===== src/rtl/mesh_term_rx.sv =====
// mesh_term_rx: mesh edge terminal; pops packets, keeps those addressed here (or broadcast) in a local FIFO,
// drops and counts the rest.
module mesh_term_rx #(
    parameter int pckg_sz    = 40,
    parameter int fifo_depth = 4,
    parameter int ROWS       = 4,
    parameter int COLUMS     = 4,
    parameter int self_row   = 0,
    parameter int self_col   = 1
) (
    input  logic               clk,
    input  logic               reset,
    input  logic               pndng,
    input  logic [pckg_sz-1:0] data_out,
    output logic               pop,
    output logic               rx_valid,
    input  logic               rx_ready,
    output logic [pckg_sz-1:0] rx_pkt,
    output logic               rx_bcast,
    output logic               fifo_full,
    output logic               misroute_err,
    output logic [15:0]        pkt_cnt,
    output logic [15:0]        err_cnt
);
    localparam int AW = $clog2(fifo_depth);
    localparam int CW = AW + 1;
    localparam logic [3:0] ROW_ID = 4'(self_row);
    localparam logic [3:0] COL_ID = 4'(self_col);

    if (self_row > ROWS + 1 || self_col > COLUMS + 1) begin : g_bad_pos
        $error("mesh_term_rx: terminal position outside the mesh edge ring");
    end

    typedef enum logic {IDLE, CHECK} state_t;

    state_t             state_q, state_d;
    logic [pckg_sz-1:0] cap_q, cap_d;
    logic [pckg_sz:0]   mem_q [fifo_depth];
    logic [pckg_sz:0]   mem_d [fifo_depth];
    logic [AW-1:0]      wr_q, wr_d, rd_q, rd_d;
    logic [CW-1:0]      cnt_q, cnt_d;
    logic               full_q, full_d;
    logic [15:0]        pkt_q, pkt_d, err_q, err_d;
    logic [3:0]         id_row, id_col;
    logic               bcast, accept, push, rd;

    assign id_row = cap_q[pckg_sz-9 -: 4];
    assign id_col = cap_q[pckg_sz-13 -: 4];
    assign bcast  = id_row == 4'hF && id_col == 4'hF;
    assign accept = bcast || (id_row == ROW_ID && id_col == COL_ID);

    // The IDLE gate on count reserves the FIFO slot, so a CHECK push never meets a full FIFO.
    always_comb begin
        pop          = !reset && state_q == IDLE && pndng && cnt_q < CW'(fifo_depth);
        push         = !reset && state_q == CHECK && accept;
        misroute_err = !reset && state_q == CHECK && !accept;
        rx_valid     = cnt_q != '0;
        rd           = rx_valid && rx_ready;
        rx_pkt       = rx_valid ? mem_q[rd_q][pckg_sz:1] : '0;
        rx_bcast     = rx_valid && mem_q[rd_q][0];
        state_d      = pop ? CHECK : IDLE;
        cap_d        = pop ? data_out : cap_q;
        mem_d        = mem_q;
        if (push) mem_d[wr_q] = {cap_q, bcast};
        wr_d         = push ? wr_q + AW'(1) : wr_q;
        rd_d         = rd ? rd_q + AW'(1) : rd_q;
        cnt_d        = cnt_q + CW'(push) - CW'(rd);
        full_d       = cnt_d == CW'(fifo_depth);
        pkt_d        = (push && pkt_q != 16'hFFFF) ? pkt_q + 16'd1 : pkt_q;
        err_d        = (misroute_err && err_q != 16'hFFFF) ? err_q + 16'd1 : err_q;
        fifo_full    = full_q;
        pkt_cnt      = pkt_q;
        err_cnt      = err_q;
    end

    always_ff @(posedge clk) begin
        mem_q <= mem_d;
        if (reset) begin
            state_q <= IDLE;
            cap_q   <= '0;
            wr_q    <= '0;
            rd_q    <= '0;
            cnt_q   <= '0;
            full_q  <= 1'b0;
            pkt_q   <= '0;
            err_q   <= '0;
        end else begin
            state_q <= state_d;
            cap_q   <= cap_d;
            wr_q    <= wr_d;
            rd_q    <= rd_d;
            cnt_q   <= cnt_d;
            full_q  <= full_d;
            pkt_q   <= pkt_d;
            err_q   <= err_d;
        end
    end
endmodule


===== config.mk =====
export PLATFORM = ihp-sg13g2
export DESIGN_NAME = mesh_term_rx
export DESIGN_NICKNAME = d
export VERILOG_FILES = /design/src/rtl/mesh_term_rx.sv
export SDC_FILE = /design/constraint.sdc
export NUM_CORES = 1
export LEC_CHECK = 0
export ABC_CLOCK_PERIOD_IN_PS = 1400
export BUFFER_PORTS_ARGS = -buffer_cell sg13g2_buf_2
export CORE_MARGIN = 20
export CORE_UTILIZATION = 59
export DETAILED_ROUTE_END_ITERATION = 8
export MAX_ROUTING_LAYER = Metal4
export PLACE_DENSITY = 0.83
export SLEW_MARGIN = 20
export SYNTH_ARGS = -nofsm -noshare
export SYNTH_HDL_FRONTEND = slang
export SYNTH_SLANG_ARGS = --single-unit

===== constraint.sdc =====
create_clock -name clk -period 1.4 [get_ports clk]
set_input_delay 0.07 -clock clk [delete_from_list [all_inputs] [get_ports clk]]
set_output_delay 0.07 -clock clk [all_outputs]
set_load 0.1 [all_outputs]

==> metrics.txt, run 1 <==
Die X around 230 microns; max-fanout violation count 0; CTS tree built; violated checks setup timing; GRT Util Overall about 14%; post-synthesis simple-gate area fraction 12.1%; post-synthesis area per instance 22.7 sq um; leakage approximately 630 nW; crit-path max FO 8; Area Growth Syn to Fin 38.6%; Pwr per Cell Area 566 nW/um^2; Final ANT Viol Nets 0; Initial Util 61.1%; Synth top area share between 50 and 60%; dpl ws -56.7 ps; initial antenna violation count 0; share of cells above drive strength 1 approximately a fifth; class of the most critical hold timing path in2reg; Yosys Warn Count 1; tap cells 0; multiplexer share of the synthesized area between 20% and 30%; vias in the first global route about 8,600; largest family of logic cells by synthesized area multiplexers; Root Driver buf_8; xor-xnor portion of the synthesized cell area less than 1%; # DRC 0; Commonest cells post-synth 245 x dfrbpq_1, 151 x mux2_1, 95 x nand2_1; Clk pin slew, worst setup/hold paths about 30 ps; worst path required time approximately 1600 ps; GRT overflow 0; first-pass GRT wire length 61,700 microns; Synth Flop Type dfrbpq_1; Metal2 Usage GRT roughly 28%; Setup crit end kind flip-flop; WP data arrival 1700 ps; Clock Skew around 15 ps; Final setup violation count approximately 160; final critical-path setup slack -133 ps; sequential cell area roughly 12,000 sq um; H-tree depth 3; Num Clock Sinks roughly 250; Buffers on Ports 120; top cell type by total area after synthesis dfrbpq_1; core area 34,000 sq um; RSZ-0062 raised after global routing true; Worst-Margin Slew 348 ps; post-synthesis cell count 913; Avg WL per Cell 31.4 microns; deepest clock path buffer count 3; cell with the most instances after synthesis dfrbpq_1; initial DRC count 500; final hold slack 95.7 ps; DRT Wirelength ~45,000 microns; DR pass1 iterations 5; CP startpoint cap_q[29]; Slew Limit Fails 0; Yosys cell types 32; Synth Register Bits approximately 250; Avg Vias per Cell roughly 6.0; FILL cells 975; final worst path period need 1530 ps; hold path start reset; io pins around 120; Layout Nets about 1,500; Fin. Hold Viols 0; die area approximately 52,000 sq um; VDD IR-drop max around 13,000 uV; Final Wtd Congestion about 0.63; period utilization 110%; grt Metal4 use 0.188%; GR Util Metal3 14.0%; insertion delay to the later sink of the worst-skew pair 300 ps; Rows between 40 and 50; Chip Height approximately 230 microns; WS Path Type reg2reg; most used routing layer Metal2; number of CTS-inserted buffers 40; vias around 8,600; status finished with violations; Mapped Area a little over 20,000 sq um; MaxCap Viol Count 0; Peak Freq 652 MHz; post-synthesis compound-gate area fraction roughly 5.0%; startpoint types flip-flop; Multi-input gate area ~8000 sq um; sequential-to-total area share from yosys stat a little under 60%; placed wire-length estimate 27,700 microns; Slew headroom between 80 and 90%; R2R Path Start cap_q[29]; diodes inserted 0; largest net degree at the start of global routing 9; synth top area cells dfrbpq_1 58%, mux2_1 13%, mux4_1 7.5%
-- through the flow --
step / util (%) / cell area [sq um] / cells / TNS, ps / power [mW]
2_1_floorplan: - / 22600 / 1157 / 0 / 10.1
3_3_place_gp: 74.3 / 25200 / 1307 / 0 / 10.3
3_5_place_dp: 74.3 / 25200 / 1307 / -1820 / 10.3
4_1_cts: 82.0 / 27900 / 1399 / -3.38 / 16.2
5_1_grt: 84.7 / 28800 / 1425 / -20190 / 16.6
6_report: 84.7 / 28800 / 1425 / -8530 / 16.3
-- metal layers --
layer   up-vias  routed length [microns]
Metal2     4014                    26400
Metal1     4254                        -
Metal5        -                        0
Metal3      301                    16400
Metal4        0                     1910
-- layout by cell type, fill, tap and decap left out, types with 5 or more instances in the layout --
master,synthesis,layout
a21o_1,33,33
a21oi_1,18,17
and2_1,49,35
and2_2,0,14
and4_1,9,8
buf_1,43,65
buf_16,0,82
buf_2,10,98
buf_4,13,21
buf_8,6,33
dfrbpq_1,245,218
dfrbpq_2,0,27
dlygate4sd3_1,0,41
inv_1,18,18
mux2_1,151,151
mux4_1,41,41
nand2_1,95,94
nand2b_1,11,11
nand3_1,14,14
nand4_1,16,16
nor2_1,27,27
nor2b_1,17,17
nor3_1,15,12
nor4_1,9,5
nor4_2,3,7
o21ai_1,46,46
tiehi,1,245
-- final cells by class --
class,count,share of cell area [%]
clock buffers,42,5.86
inverters,18,0.340
multi-input cells,577,27.9
flip-flops and latches,245,41.9
tie cells,245,6.18
repair buffers,298,17.9
-- path summary, 6_finish.rpt --
check	end	slack, ps	cells after the start
max	mem_q[11]	-130	9
min reg2reg	mem_q[66]	290	1
min	err_cnt[0]	100	4
max reg2reg	mem_q[11]	-130	9
-- critical path, stage by stage, from the launching register on --
cell and delay, ps:
dfrbpq_2 200, buf_1 80, nand4_1 170, nor2_1 160, o21ai_1 150, buf_2 150
or2_1 130, buf_4 120, buf_8 110, mux2_1 140
-- state kept, by name, summed over array words and instances (netlist names) --
| signal | cells |
|---|---|
| pkt_cnt | 16 |
| wr_q | 2 |
| rd_q | 2 |
| mem_q | 164 |
| cap_q | 40 |
| err_cnt | 16 |
| state_q | 1 |
| fifo_full | 1 |
| cnt_q | 3 |
-- cells by family (layout without fill, tap and decap cells) --
kind of cell	after synthesis	in the layout
AOI/OAI and AO/OA	100	100
xor gates and xnor gates	5	5
buffers and inverters	90	358
DFF	245	245
muxes	192	192
other	1	245
and+or+nand+nor	280	280
-- timing repair --
item,4_1_cts,5_1_grt
pin swaps,10,19
endpoints found under the hold margin,41,0
endpoints found under the setup margin,145,205
setup buffers,9,29
hold buffers,41,0
resized for setup,39,80
-- power breakdown --
part / total [mW] / switching (mW) / internal, mW
Combinational: 0.562 / 0.295 / 0.266
Sequential: 9.80 / 0.103 / 9.70
Clock: 5.91 / 2.08 / 3.84
Note: power is estimated with default switching activity, not from simulation.
==> inputs of run 2 (changes only) <==
--- a/config.mk
+++ b/config.mk
@@ -12,6 +12,7 @@
 export DETAILED_ROUTE_END_ITERATION = 8
 export MAX_ROUTING_LAYER = Metal4
 export PLACE_DENSITY = 0.83
+export REMOVE_ABC_BUFFERS = 1
 export SLEW_MARGIN = 20
 export SYNTH_ARGS = -nofsm -noshare
 export SYNTH_HDL_FRONTEND = slang
==> metrics.txt, run 2 (synthesis results as in run 1) <==
status complete, no violations (was finished with violations); number of CTS-inserted buffers 40 (unchanged); Root Driver buf_8 (unchanged); insertion delay to the later sink of the worst-skew pair 300 ps (about the same); WP data arrival 1550 ps (was 1700 ps); final instance area 27,600 sq um (was 28,800 sq um); placed insts 1,318 (was 1,307); WS Path Type reg2reg (unchanged); share of cells above drive strength 1 17.2% (was 20.4%); hold path start reset (unchanged); initial DRC count 350 (was 500); core area 34,000 sq um (unchanged); die area 51,800 sq um (unchanged); Slew headroom 87.6% (was 86.1%); DR pass1 iterations 4 (was 5); period utilization 98.7% (was 110%); Num Clock Sinks 245 (unchanged); Final ANT Viol Nets 0 (unchanged); first-pass GRT wire length 58,800 microns (was 61,700 microns); Worst-Margin Slew 311 ps (was 348 ps); # DRC 0 (unchanged); Setup crit end kind flip-flop (unchanged); io pins 121 (unchanged); CP Cell Sequence nor4_2 -> and4_1 -> o21ai_1 -> or3_1 -> buf_8 -> buf_4 -> mux2_1 (was buf_1 -> nand4_1 -> nor2_1 -> o21ai_1 -> buf_2 -> or2_1 -> buf_4 -> buf_8 -> mux2_1); tap cells 0 (unchanged); final hold slack 43.2 ps (was 95.7 ps); Initial Util 61.1% (unchanged); most frequent cells in the layout 245 x tiehi, 239 x dfrbpq_1, 151 x mux2_1 (was 245 x tiehi, 218 x dfrbpq_1, 151 x mux2_1); Clk pin slew, worst setup/hold paths 20 ps (was 30 ps); CP delay by family, top simple AND/OR/NAND/NOR gates (unchanged); TNS Setup 0 ps (was -8530 ps); Buffers on Ports 120 (unchanged); deepest clock path buffer count 3 (unchanged); Die X 228 microns (unchanged); Avg WL per Cell 27.1 microns (was 31.4 microns); Pwr per Cell Area 585 nW/um^2 (was 566 nW/um^2); startpoint types flip-flop (unchanged); largest stage delay on the critical path 220 ps (was 200 ps); Tot Pwr 16.2 mW (was 16.3 mW); crit-path max FO 7 (was 8); CP startpoint cap_q[31] (was cap_q[29]); biggest regs mem_q (164), cap_q (40) (unchanged); Final Wtd Congestion 0.655 (was 0.626); VDD IR-drop max 8290 uV (was 13,300 uV); MaxCap Viol Count 0 (unchanged); Clock Skew 7.74 ps (was 14.7 ps); CTS tree built (unchanged); placed cell area 24,700 sq um (was 25,200 sq um); leakage 651 nW (was 630 nW); Chip Height 228 microns (unchanged); Worst path slowest cell or3_1 (was dfrbpq_2); Rows 48 (unchanged); Peak Freq 723 MHz (was 652 MHz); Fin. Hold Viols 0 (unchanged); Multi-input gate area 7930 sq um (was 8020 sq um); largest reg by FF count mem_q (unchanged); Area Growth Syn to Fin 33.1% (was 38.6%); final critical-path setup slack 17.8 ps (was -133 ps); final worst path period need 1380 ps (was 1530 ps); R2R Path Start cap_q[31] (was cap_q[29]); DRT Wirelength 38,500 microns (was 44,800 microns); diodes inserted 0 (unchanged); Layout Utilization 81.4% (was 84.7%); FILL cells 1,105 (was 975); final std cells w/o fill 1,419 (was 1,425); vias 7,974 (was 8,569); GRT Util Overall 13.3% (was 14.1%); reg-to-reg slack, setup 20 ps (was -130 ps); Layout Nets 1,463 (was 1,469); H-tree depth 3 (unchanged); max-fanout violation count 0 (unchanged); most common cell after layout, fill and taps aside tiehi (unchanged); Final setup violation count 0 (was 156); WL Metal4 950 microns (was 1910 microns); initial antenna violation count 0 (unchanged); DR WL Metal3 15,700 microns (was 16,400 microns); Slew Limit Fails 0 (unchanged); dpl ws -39.8 ps (was -56.7 ps); GRT overflow 0 (unchanged); Buf/Inv on CP 2 (was 4); max reg flops 164 (unchanged); worst path required time 1570 ps (about the same); RSZ-0062 raised after global routing true (unchanged); class of the most critical hold timing path in2reg (unchanged); placed wire-length estimate 27,700 microns (about the same); sequential cell area 12,000 sq um (was 12,100 sq um); largest net degree at the start of global routing 9 (unchanged); vias in the first global route 8,301 (was 8,550); wire length on Metal2 21,800 microns (was 26,400 microns); Avg Vias per Cell 5.62 (was 6.01)
[run 2: changes by cell type in the layout (fill, tap and decap cells not counted), moves of 14 or more]
cell      before  now
buf_16        82   52
dfrbpq_1     218  239
dfrbpq_2      27    6
buf_4         21   38
and2_1        35   49
and2_2        14    0
[run 2: path summary, 6_finish.rpt]
check / end / depth (start not counted)
worst max-delay path: mem_q[143] / 7
worst max register to register: mem_q[143] / 7
worst min register to register: mem_q[25] / 1
worst min-delay path: cap_q[31] / 3
[run 2: final cells by class]
class	count	area share [%]
Sequential cell	245	43.5
Timing Repair Buffer	292	14.9
Clock buffer	42	6.11
Tie cell	245	6.43
Multi-Input combinational cell	577	28.7
Inverter	18	0.354
[run 2: what timing repair did]
| action | in CTS | in global routing |
|---|---|---|
| gates resized for setup | 27 | 61 |
| hold endpoints to repair | 41 | 0 |
| endpoints found under the setup margin | 113 | 217 |
| hold buffers | 41 | 0 |
| pin swaps | 3 | 17 |
| setup buffers | 2 | 16 |
| cloned | 0 | 0 |
[run 2: worst min-delay path: cells and delay by family]
family	cells	cell delay (ps)
compound gates	1	80
buf+inv	1	100
simple gates	1	50
[run 2: metal layers]
layer   part of all wire [%]  GRT usage [%]  up-vias
Metal2                    57           25.8     3560
Metal5                     0              -        -
Metal3                    41           13.9      160
Metal1                     -              -     4254
Metal4                   2.5          0.111        0
[run 2: power breakdown]
part	internal, mW	total (mW)	switching (mW)
Combinational	0.269	0.539	0.270
Clock	3.84	5.82	1.99
Sequential	9.69	9.79	0.0994
